[src/rtl/door_lock_seq.sv]
// rtl/door_lock_seq.sv - keypad door lock: digit entry, password compare, timed unlock, failure lockout
module door_lock_seq #(
  parameter int DIGITS      = 4,
  parameter int DIGIT_W     = 4,
  parameter int MAX_TRIES   = 3,
  parameter int UNLOCK_CYC  = 500,
  parameter int LOCKOUT_CYC = 1000
) (
  input  logic                             clk,
  input  logic                             rst_n,
  input  logic                             switch,
  input  logic                             set_pass,
  input  logic [DIGITS*DIGIT_W-1:0]        pass,
  input  logic                             key_valid,
  input  logic [DIGIT_W-1:0]               key_digit,
  input  logic                             key_clear,
  output logic                             unlock,
  output logic                             wrong,
  output logic                             locked_out,
  output logic [$clog2(DIGITS+1)-1:0]      digit_cnt,
  output logic [$clog2(MAX_TRIES+1)-1:0]   fail_cnt
);

  localparam int PW   = DIGITS * DIGIT_W;
  localparam int DCW  = $clog2(DIGITS + 1);
  localparam int FCW  = $clog2(MAX_TRIES + 1);
  localparam int TMAX = (UNLOCK_CYC > LOCKOUT_CYC) ? UNLOCK_CYC : LOCKOUT_CYC;
  localparam int TW   = $clog2(TMAX + 1);

  localparam logic [DCW-1:0] DIGITS_C       = DCW'(DIGITS);
  localparam logic [FCW-1:0] MAX_TRIES_C    = FCW'(MAX_TRIES);
  localparam logic [TW-1:0]  UNLOCK_LAST_C  = TW'(UNLOCK_CYC - 1);
  localparam logic [TW-1:0]  LOCKOUT_LAST_C = TW'(LOCKOUT_CYC - 1);

  typedef enum logic [2:0] {
    ST_DISARMED = 3'd0,
    ST_ENTRY    = 3'd1,
    ST_CHECK    = 3'd2,
    ST_OPEN     = 3'd3,
    ST_LOCKOUT  = 3'd4
  } state_t;

  state_t         state_q, state_d;
  logic [PW-1:0]  stored_q, stored_d;
  logic [PW-1:0]  buf_q, buf_d;
  logic [DCW-1:0] digit_cnt_q, digit_cnt_d;
  logic [FCW-1:0] fail_cnt_q, fail_cnt_d;
  logic [TW-1:0]  timer_q, timer_d;
  logic           unlock_q, unlock_d;
  logic           wrong_q, wrong_d;
  logic           locked_out_q, locked_out_d;

  // State register and all registered outputs; reset leaves the system disarmed and open
  always_ff @(posedge clk or negedge rst_n) begin
    if (!rst_n) begin
      state_q      <= ST_DISARMED;
      stored_q     <= '0;
      buf_q        <= '0;
      digit_cnt_q  <= '0;
      fail_cnt_q   <= '0;
      timer_q      <= '0;
      unlock_q     <= 1'b1;
      wrong_q      <= 1'b0;
      locked_out_q <= 1'b0;
    end else begin
      state_q      <= state_d;
      stored_q     <= stored_d;
      buf_q        <= buf_d;
      digit_cnt_q  <= digit_cnt_d;
      fail_cnt_q   <= fail_cnt_d;
      timer_q      <= timer_d;
      unlock_q     <= unlock_d;
      wrong_q      <= wrong_d;
      locked_out_q <= locked_out_d;
    end
  end

  // Next-state and output logic; disarming overrides everything, including an active lockout
  always_comb begin
    state_d      = state_q;
    stored_d     = stored_q;
    buf_d        = buf_q;
    digit_cnt_d  = digit_cnt_q;
    fail_cnt_d   = fail_cnt_q;
    timer_d      = timer_q;
    unlock_d     = unlock_q;
    wrong_d      = 1'b0;
    locked_out_d = locked_out_q;

    // The stored password may only change while the door is legitimately open or disarmed
    if (set_pass && (state_q == ST_DISARMED || state_q == ST_OPEN)) begin
      stored_d = pass;
    end

    if (!switch) begin
      state_d      = ST_DISARMED;
      buf_d        = '0;
      digit_cnt_d  = '0;
      fail_cnt_d   = '0;
      timer_d      = '0;
      unlock_d     = 1'b1;
      locked_out_d = 1'b0;
    end else begin
      case (state_q)
        ST_DISARMED: begin
          state_d  = ST_ENTRY;
          unlock_d = 1'b0;
        end
        ST_ENTRY: begin
          // Clear wins over a simultaneous key so a half-typed code is never completed by accident
          if (key_clear) begin
            buf_d       = '0;
            digit_cnt_d = '0;
          end else if (key_valid) begin
            buf_d = (buf_q << DIGIT_W) | PW'(key_digit);
            if (digit_cnt_q != DIGITS_C) begin
              digit_cnt_d = digit_cnt_q + DCW'(1);
            end
            if (digit_cnt_d == DIGITS_C) begin
              state_d = ST_CHECK;
            end
          end
        end
        ST_CHECK: begin
          buf_d       = '0;
          digit_cnt_d = '0;
          timer_d     = '0;
          if (buf_q == stored_q) begin
            state_d    = ST_OPEN;
            unlock_d   = 1'b1;
            fail_cnt_d = '0;
          end else begin
            wrong_d = 1'b1;
            if (fail_cnt_q != MAX_TRIES_C) begin
              fail_cnt_d = fail_cnt_q + FCW'(1);
            end
            if (fail_cnt_d == MAX_TRIES_C) begin
              state_d      = ST_LOCKOUT;
              locked_out_d = 1'b1;
            end else begin
              state_d = ST_ENTRY;
            end
          end
        end
        ST_OPEN: begin
          if (timer_q == UNLOCK_LAST_C) begin
            state_d  = ST_ENTRY;
            unlock_d = 1'b0;
            timer_d  = '0;
          end else begin
            timer_d = timer_q + TW'(1);
          end
        end
        ST_LOCKOUT: begin
          if (timer_q == LOCKOUT_LAST_C) begin
            state_d      = ST_ENTRY;
            locked_out_d = 1'b0;
            fail_cnt_d   = '0;
            timer_d      = '0;
          end else begin
            timer_d = timer_q + TW'(1);
          end
        end
        default: begin
          state_d = ST_DISARMED;
        end
      endcase
    end
  end

  assign unlock     = unlock_q;
  assign wrong      = wrong_q;
  assign locked_out = locked_out_q;
  assign digit_cnt  = digit_cnt_q;
  assign fail_cnt   = fail_cnt_q;

endmodule

[config.mk]
export PLATFORM = asap7
export DESIGN_NAME = door_lock_seq
export DESIGN_NICKNAME = d
export VERILOG_FILES = /design/src/rtl/door_lock_seq.sv
export SDC_FILE = /design/constraint.sdc
export NUM_CORES = 1
export LEC_CHECK = 0
export ABC_AREA = 1
export BUFFER_PORTS_ARGS = -buffer_cell BUFx2_ASAP7_75t_R
export CAP_MARGIN = 30
export CORE_ASPECT_RATIO = 1.2
export CORE_MARGIN = 3
export CORE_UTILIZATION = 43
export CORNER = TC
export CTS_BUF_LIST = BUFx2_ASAP7_75t_R BUFx4_ASAP7_75t_R BUFx8_ASAP7_75t_R
export DETAILED_ROUTE_END_ITERATION = 16
export GPL_TIMING_DRIVEN = 1
export PLACE_DENSITY = 0.67
export SLEW_MARGIN = 20
export SYNTH_ARGS = -nofsm -noshare
export SYNTH_HDL_FRONTEND = slang
export SYNTH_SLANG_ARGS = --single-unit
[constraint.sdc]
# times in ps, capacitances in fF
create_clock -name clk -period 350 [get_ports clk]
set_input_delay 52.5 -clock clk [delete_from_list [all_inputs] [get_ports clk]]
set_output_delay 52.5 -clock clk [all_outputs]
set_load 1 [all_outputs]
-- After elaboration in Yosys (flattened, before gate mapping)
Cells that the tools add are included.
- bits in registers: 53
- bits in latches: 0
- bits in writable memories: 0
- ROM bits: 0
- bits of input ports: 26
- output and inout port bits: 8
- logic and storage cells: 91
- memories: 0
- add/subtract/negate cells: 3
- multipliers: 0
- divide/modulo/power cells: 0
- $lt $le $gt $ge: 0
- equal/unequal tests: 24
- shift operators: 0
- muxes and demuxes: 46
- bitwise operators: 1
- reduce and logical (&&, ||, !) cells: 8
- operator list (kind ; count):
    $mux W16 ; 3
    $mux W3 ; 16
    $pmux W16 S2 ; 1
    $mux W10 ; 3
    $pmux W10 S3 ; 1
    $ne A3 B3 Y1 const B ; 8
    $eq A16 B16 Y1 ; 1
    $or A16 B4 Y16 ; 1
    $pmux W3 S5 ; 1
    $mux W2 ; 7
    $add A10 B1 Y10 const B ; 1
    $eq A10 B10 Y1 const B ; 1
    $eq A10 B9 Y1 const B ; 1
    $mux W1 ; 10
    $ne A4 B1 Y1 const B ; 2
    $eq A3 B2 Y1 const B ; 2
    $eq A3 B3 Y1 const B ; 2
    $ne A3 B1 Y1 const B ; 2
    $pmux W3 S2 ; 1
    $reduce_and A5 Y1 ; 1
    $ne A4 B4 Y1 const B ; 1
    $pmux W2 S2 ; 1
    $reduce_and A2 Y1 ; 2
    $reduce_and A4 Y1 ; 1
    other kinds (12) ; 12

-- Longest topological paths before layout
Gate-level depths: netlist of the first run.
- word-level depth: 12
- mapped depth: 10
- gate-level depth less buffers: 9

-- Worst setup path after synthesis of the first run
OpenSTA, ideal clock, no wires.
- path type: register -> register
- start point: register state_q[1]
- end point: register buf_q[6]
- setup time: 18.8 ps
- data arrival time: 247.7 ps
- data required time: 331.2 ps
- slack: 83.5 ps
- stages on the path, launching flop included: 11
- path buffers: 2
- clock period less this slack: 266.5 ps
- cell sequence: DFFASRHQNx1 > INVx3 > NAND2x2 > INVx2 > NAND2x2 > AND3x1 > AOI21x1 > BUFx6f > BUFx12f > NOR2x1 > AO21x2
- longest elaborated chain between the ends: 3
- elaborated cells between the ends (all ways): 7
- classes of those cells: 4 x eq/ne; 2 x mux; 1 x reduce/logical
- ends and longest elaborated chain (what ; RTL line ; text):
    start: declaration ; 43 ; state_t state_q, state_d;
    start signal: assignment ; 66 ; state_q <= state_d;
    $eq A3 B1 Y1 / $eq A3 B2 Y1 (equally long branches) ; 104 ; case (state_q)
    $ne A4 B4 Y1 (no line), or another cell as far along ; n/a ;
    $reduce_and A2 Y1 (no line) / $mux W16 (equally long branches) ; n/a ;
    end signal: assignment ; 68 ; buf_q <= buf_d;
    end: declaration ; 45 ; logic [PW-1:0] buf_q, buf_d;
Parallel ways exist; a longest one is shown, timed or not.
A chain may end at the register's enable or synchronous reset.

-- Worst setup path after layout of the first run
- start point: register state_q[2]
- end point: register buf_q[1]
Same word-level chain as after synthesis.

==> run_results.csv, run 1 <==
group,metric,value,unit
power,internal-power,388,uW
finish,multi_input_area,22.6,um2
routing,wl_per_cell,1.66,um
sta,tns,0,ps
placement,place_hpwl,632,um
power,total_power,663,uW
cts,cts_buffers,5,
worst_setup_path,worst-setup-path-type,"flop to flop",
floorplanning,io_pins,34,
worst_setup_path,startpoint,"state_q[2]$_DFFE_PN0P_",
logic_synthesis,synth.largest_area_cell,"DFFASRHQNx1",
logic_synthesis,ys_top_cells_by_area,"DFFASRHQNx1 45%, NOR2x1 9.3%, NAND2x1 8.9%",
routing,drc,0,
floorplanning,core,100,um2
power,comb_power_share,0.482,
logic_synthesis,synth_top_area_frac,0.446,
logic_synthesis,synthDistinctLibCells,31,
power,p_sw,275,uW
worst_setup_path,r2r_end,"buf_q[1]$_DFFE_PN0P_",
global_routing,track_usage,0.0379,
finish,syn_to_final_growth,16.0,%
cts,cts_tree,"done",
logic_synthesis,ys_ff_latch,53,
worst_setup_path,ff2ff_setup_slack,47,ps
power,leakagePower,33.9,nW
worst_setup_path,endpoint,"buf_q[1]$_DFFE_PN0P_",
worst_setup_path,crit_path_end_kind,"flop",
finish,num-fill-cells,550,
routing,drtAntennaViolNets,0,
logic_synthesis,ys_seq_area_frac,0.446,
logic_synthesis,synth_warnings,1,
worst_hold_path,hold_class,"input port to flop",
logic_synthesis,synthTopCellsByCount,"53 x DFFASRHQNx1, 48 x NOR2x1, 46 x NAND2x1",
worst_setup_path,worstPathRequired,393,ps
cts,cts_setup_buffers,0,
sta,period_minus_slack,303,ps
worst_setup_path,critPathLaunchType,"flop",
floorplanning,row_count,40,
finish,final_area,52.3,um2
sta,slew_viol_final,0,
sta,slew-limit-headroom,0.492,
cts,cts_root_buffer,"BUFx4",
logic_synthesis,mappedNetlistArea,45.1,um2
global_routing,grt_pass1_wl,1310,um
worst_setup_path,rr_startpoint,"state_q[2]$_DFFE_PN0P_",
power,seqPwrFrac,0.381,
power,peakVddDrop,3720,uV
routing,routed.top_layer,"M5",
floorplanning,die_area,264,um2
cts,clock_path_buffers,2,
worst_setup_path,critPathArrivalTime,345,ps
global_routing,grt_pass1_vias,2716,
logic_synthesis,synth_flop_cell,"DFFASRHQNx1",
finish,fin_nets,421,
finish,register_area,20.1,um2
routing,drt_iter0_markers,80,
logic_synthesis,avgSynthCellArea,0.146,um2
routing,m3WireLength,403,um
worst_setup_path,r2r_cells,7,
routing,viasPerCell,5.82,
placement,placed_cell_area,51.5,um2
cts,cts.sinks,53,
routing,wl_m2,282,um
placement,port-buffer-count,33,
routing,via_count,2768,
power,clkPwrFrac,0.137,
finish,drive_above_1_share,0.278,
routing,route.m4.wl,63,um
global_routing,overflow,0,
finish,antenna_cells,0,
sta,worst_clock_skew,5.73,ps
routing,drt-total-wl,791,um
sta,period_share,0.865,
placement,place_congestion,0.519,
sta,setup_viol,0,
floorplanning,initial_core_util,0.449,
power,powerDensity,12700,nW/um2
cts,path_clk_slew,33,ps
flow_run,drv_cap,0,
worst_setup_path,worst-path-max-fanout,32,
power,switching_share,0.415,
floorplanning,die_h,17.2,um
logic_synthesis,yosysMostFrequentCell,"DFFASRHQNx1",
cts,clkLatencyLatePin,61,ps
sta,worst_pin_slew,163,ps
logic_synthesis,ys_async_sr_fraction,1.00,
outcome,outcome,"complete, no violations",
cts,h-tree-depth,2,
sta,hold_violations,0,
global_routing,grt_max_degree,34,
cts,postCtsHoldBufs,0,
routing,detailedRoute.firstPassIterationCount,4,
logic_synthesis,netlist_instances,308,
sta,rsz0062_at_grt,"false",
cts,cts.repair.resized,0,
floorplanning,fp.dieW,15.3,um
sta,fmax,3.30,GHz
==> metal layers <==
| layer | up-vias | GRT usage |
|---|---|---|
| M7 | - | 0 |
| M6 | 0 | 0 |
| M5 | 0 | 0.0195 |
| M4 | 28 | 0.0151 |
| M3 | 106 | 0.0725 |
| M2 | 1528 | 0.0784 |
| M1 | 1106 | - |
==> power groups by stage <==
stage	sequential, mW	clock (mW)	combinational (mW)
2_1_floorplan	0.252	0	0.298
3_3_place_gp	0.257	0	0.319
3_5_place_dp	0.258	0	0.321
4_1_cts	0.253	0.0934	0.322
5_1_grt	0.256	0.0979	0.337
6_report	0.252	0.0911	0.319
==> logic make-up after synthesis <==
group / synth area share
other: 0.000971
DFF: 0.446
xor gates and xnor gates: 0.0819
buffers and inverters: 0.0524
and+or+nand+nor: 0.259
AOI/OAI and AO/OA: 0.160
==> worst min-delay path by stage <==
stage | from | endpoint | slack (ps) | depth (start not counted)
3_3_place_gp | locked_out$_DFFE_PN0P_ | locked_out$_DFFE_PN0P_ | 57 | 1
4_1_cts | pass[13] | stored_q[13]$_DFFE_PN0P_ | 8 | 2
3_5_place_dp | locked_out$_DFFE_PN0P_ | locked_out$_DFFE_PN0P_ | 58 | 1
5_1_grt | pass[14] | stored_q[14]$_DFFE_PN0P_ | 5 | 2
6_report | pass[13] | stored_q[13]$_DFFE_PN0P_ | 8 | 2
2_1_floorplan | rst_n | unlock$_DFFE_PN1P_ | 26 | 0
==> layout make-up <==
class                           count  area share
Multi-Input combinational cell    217       0.432
Sequential cell                    53       0.384
Timing Repair Buffer               36      0.0544
Tap cell                           80      0.0446
Tie cell                           53      0.0443
Inverter                           29      0.0259
Clock buffer                        5     0.00976
Clock inverter                      3     0.00502
==> through the flow <==
step                      cells  utilization  hold slack (ps)  setup WS, ps
after CTS                   476        0.521             8.31          47.9
after floorplan             360            -             25.8          83.5
after global routing        476        0.521             5.01          34.3
after detailed placement    468        0.514             57.9          51.5
after global placement      468        0.514             57.1          55.5
final                       476        0.521             7.88          47.4
==> layout by cell type (no fill, tap or decap), drive strengths merged, types with 6 or more instances in the layout <==
cell       count
BUF           41
OAI21         11
TIEHI         53
XOR2           6
AND3          14
DFFASRHQN     53
XNOR2         17
AO21          22
NAND2         49
AOI21          9
OA21          19
NOR2          49
INV           32
==> worst max-delay path, stage by stage (launching register included) <==
cell         delay, ps
DFFASRHQNx1         76
INVx1               27
OR4x1               52
NOR2x1              16
AOI21x1             28
BUFx6f              43
NOR2x1              17
AO21x1              18
==> registers in the layout, indices dropped and copies added, names as in the netlist <==
| signal | cells |
|---|---|
| stored_q | 16 |
| timer_q | 10 |
| unlock | 1 |
| wrong | 1 |
| fail_cnt | 2 |
| digit_cnt | 3 |
| locked_out | 1 |
| buf_q | 16 |
| state_q | 3 |
Note: power is estimated with default switching activity, not from simulation.
==> run 2: changes to the inputs <==
- CTS_BUF_LIST: BUFx2_ASAP7_75t_R BUFx4_ASAP7_75t_R BUFx8_ASAP7_75t_R -> default
==> run 2 against run 1 <==
  * Total power rose by 1.7%
  * Worst setup slack improved by 0.052 ps
  * Flip-flop and latch count did not move
  * Via count did not move
  * Clock power rose by 12%
  * Count of clock-buffer cells in the layout rose by 1
  * Design area rose by 0.28%
  * Core utilization rose by 0.15 points
  * First-iteration DRC count did not move
  * Critical path type unchanged
  * Highest routed layer unchanged
==> run_results.csv, run 2 (same netlist as run 1, synthesis figures left out) <==
group,metric,value,unit
power,switching_share,0.409,
finish,final_core_utilization,0.523,
cts,cts.sinks,53,
power,powerDensity,12900,nW/um2
floorplanning,initial_core_util,0.449,
placement,dp.cells,468,
worst_hold_path,hold_class,"input port to flop",
worst_setup_path,crit_path_end_kind,"flop",
power,seqPwrFrac,0.374,
cts,cts_root_buffer,"BUFx4",
floorplanning,io_pins,34,
power,clkPwrFrac,0.152,
power,total_power,674,uW
power,internal-power,399,uW
routing,drtAntennaViolNets,0,
routing,drt-total-wl,791,um
sta,worst_slack,47.5,ps
routing,detailedRoute.firstPassIterationCount,4,
floorplanning,fp.dieW,15.3,um
sta,period_minus_slack,303,ps
worst_setup_path,r2r_cells,7,
sta,period_share,0.864,
cts,cts_setup_buffers,0,
sta,worst_pin_slew,163,ps
placement,place_congestion,0.519,
cts,clkLatencyLatePin,61,ps
cts,cts.repair.resized,0,
routing,via_count,2768,
worst_setup_path,critPathLaunchType,"flop",
cts,h-tree-depth,2,
floorplanning,die_h,17.2,um
power,comb_power_share,0.474,
worst_setup_path,endpoint,"buf_q[1]$_DFFE_PN0P_",
global_routing,track_usage,0.0379,
worst_setup_path,critPathArrivalTime,345,ps
finish,final_area,52.4,um2
sta,tns,0,ps
finish,fin_nets,421,
worst_setup_path,rr_startpoint,"state_q[2]$_DFFE_PN0P_",
outcome,outcome,"complete, no violations",
sta,fmax,3.31,GHz
finish,drive_above_1_share,0.278,
global_routing,grt_pass1_vias,2716,
sta,slew-limit-headroom,0.492,
routing,wl_per_cell,1.66,um
finish,top_regs,"buf_q: 16 flops, stored_q: 16 flops, timer_q: 10 flops",
worst_setup_path,ff2ff_setup_slack,47,ps
placement,dp_slack,51.5,ps
cts,cts_buffers,5,
routing,drt_iter0_markers,80,
global_routing,overflow,0,
floorplanning,row_count,40,
power,peakVddDrop,3770,uV
placement,port-buffer-count,33,
cts,path_clk_slew,33,ps
worst_setup_path,worst-path-max-fanout,32,
routing,drc,0,
power,p_sw,275,uW
global_routing,grt_pass1_wl,1310,um
routing,viasPerCell,5.82,
sta,slew_viol_final,0,
sta,rsz0062_at_grt,"false",
worst_hold_path,hold_start,"pass[13]",
finish,layoutNonFillerInstCount,476,
worst_setup_path,worst-setup-path-type,"flop to flop",
worst_setup_path,worstPathRequired,393,ps
sta,worst_clock_skew,5.73,ps
floorplanning,core,100,um2
cts,cts_tree,"done",
global_routing,grt_max_degree,34,
cts,postCtsHoldBufs,0,
finish,syn_to_final_growth,16.3,%
placement,place_hpwl,632,um
sta,hold_slack,7.88,ps
sta,setup_viol,0,
cts,clock_path_buffers,2,
sta,hold_violations,0,
floorplanning,die_area,264,um2
finish,antenna_cells,0,
placement,placed_cell_area,51.5,um2
flow_run,drv_cap,0,
worst_setup_path,r2r_end,"buf_q[1]$_DFFE_PN0P_",
worst_setup_path,startpoint,"state_q[2]$_DFFE_PN0P_",
finish,final_cell_mix,"53 x DFFASRHQNx1, 53 x TIEHIx1, 48 x NOR2x1",
power,leakagePower,34.1,nW
[run 2: power groups by stage]
stage               clock, mW  combinational, mW  sequential, mW
finish                  0.102              0.319           0.252
global route            0.109              0.337           0.256
CTS                     0.105              0.322           0.253
detailed placement          0              0.321           0.258
global placement            0              0.319           0.257
floorplan                   0              0.298           0.252
[run 2: final cells by class]
type                    instances  area [um2]
multi-input cells             217        22.6
repair buffers                 36        2.84
inverters                      29        1.36
well taps                      80        2.33
flip-flops and latches         53        20.1
clock buffers                   6       0.714
tie cells                      53        2.32
fillers                       549        47.9
clock inverters                 2       0.204
[run 2: worst max-delay path, cell delays in order (launching register included)]
cell         delay, ps
DFFASRHQNx1         76
INVx1               27
OR4x1               52
NOR2x1              16
AOI21x1             28
BUFx6f              43
NOR2x1              17
AO21x1              18
[run 2: how the worst min path moves through the flow]
stage | end | slack, ps | depth (start not counted)
3_3_place_gp | locked_out$_DFFE_PN0P_ | 57 | 1
2_1_floorplan | unlock$_DFFE_PN1P_ | 26 | 0
6_report | stored_q[13]$_DFFE_PN0P_ | 8 | 2
3_5_place_dp | locked_out$_DFFE_PN0P_ | 58 | 1
5_1_grt | stored_q[14]$_DFFE_PN0P_ | 5 | 2
4_1_cts | stored_q[13]$_DFFE_PN0P_ | 8 | 2
[run 2: routing by layer]
| metal | share of wire | track usage | wire [um] |
|---|---|---|---|
| M7 | 0 | 0 | 0 |
| M2 | 0.36 | 0.0784 | 282 |
| M6 | 0 | 0 | 0 |
| M5 | 0.053 | 0.0195 | 42 |
| M3 | 0.51 | 0.0725 | 403 |
| M4 | 0.080 | 0.0151 | 63 |
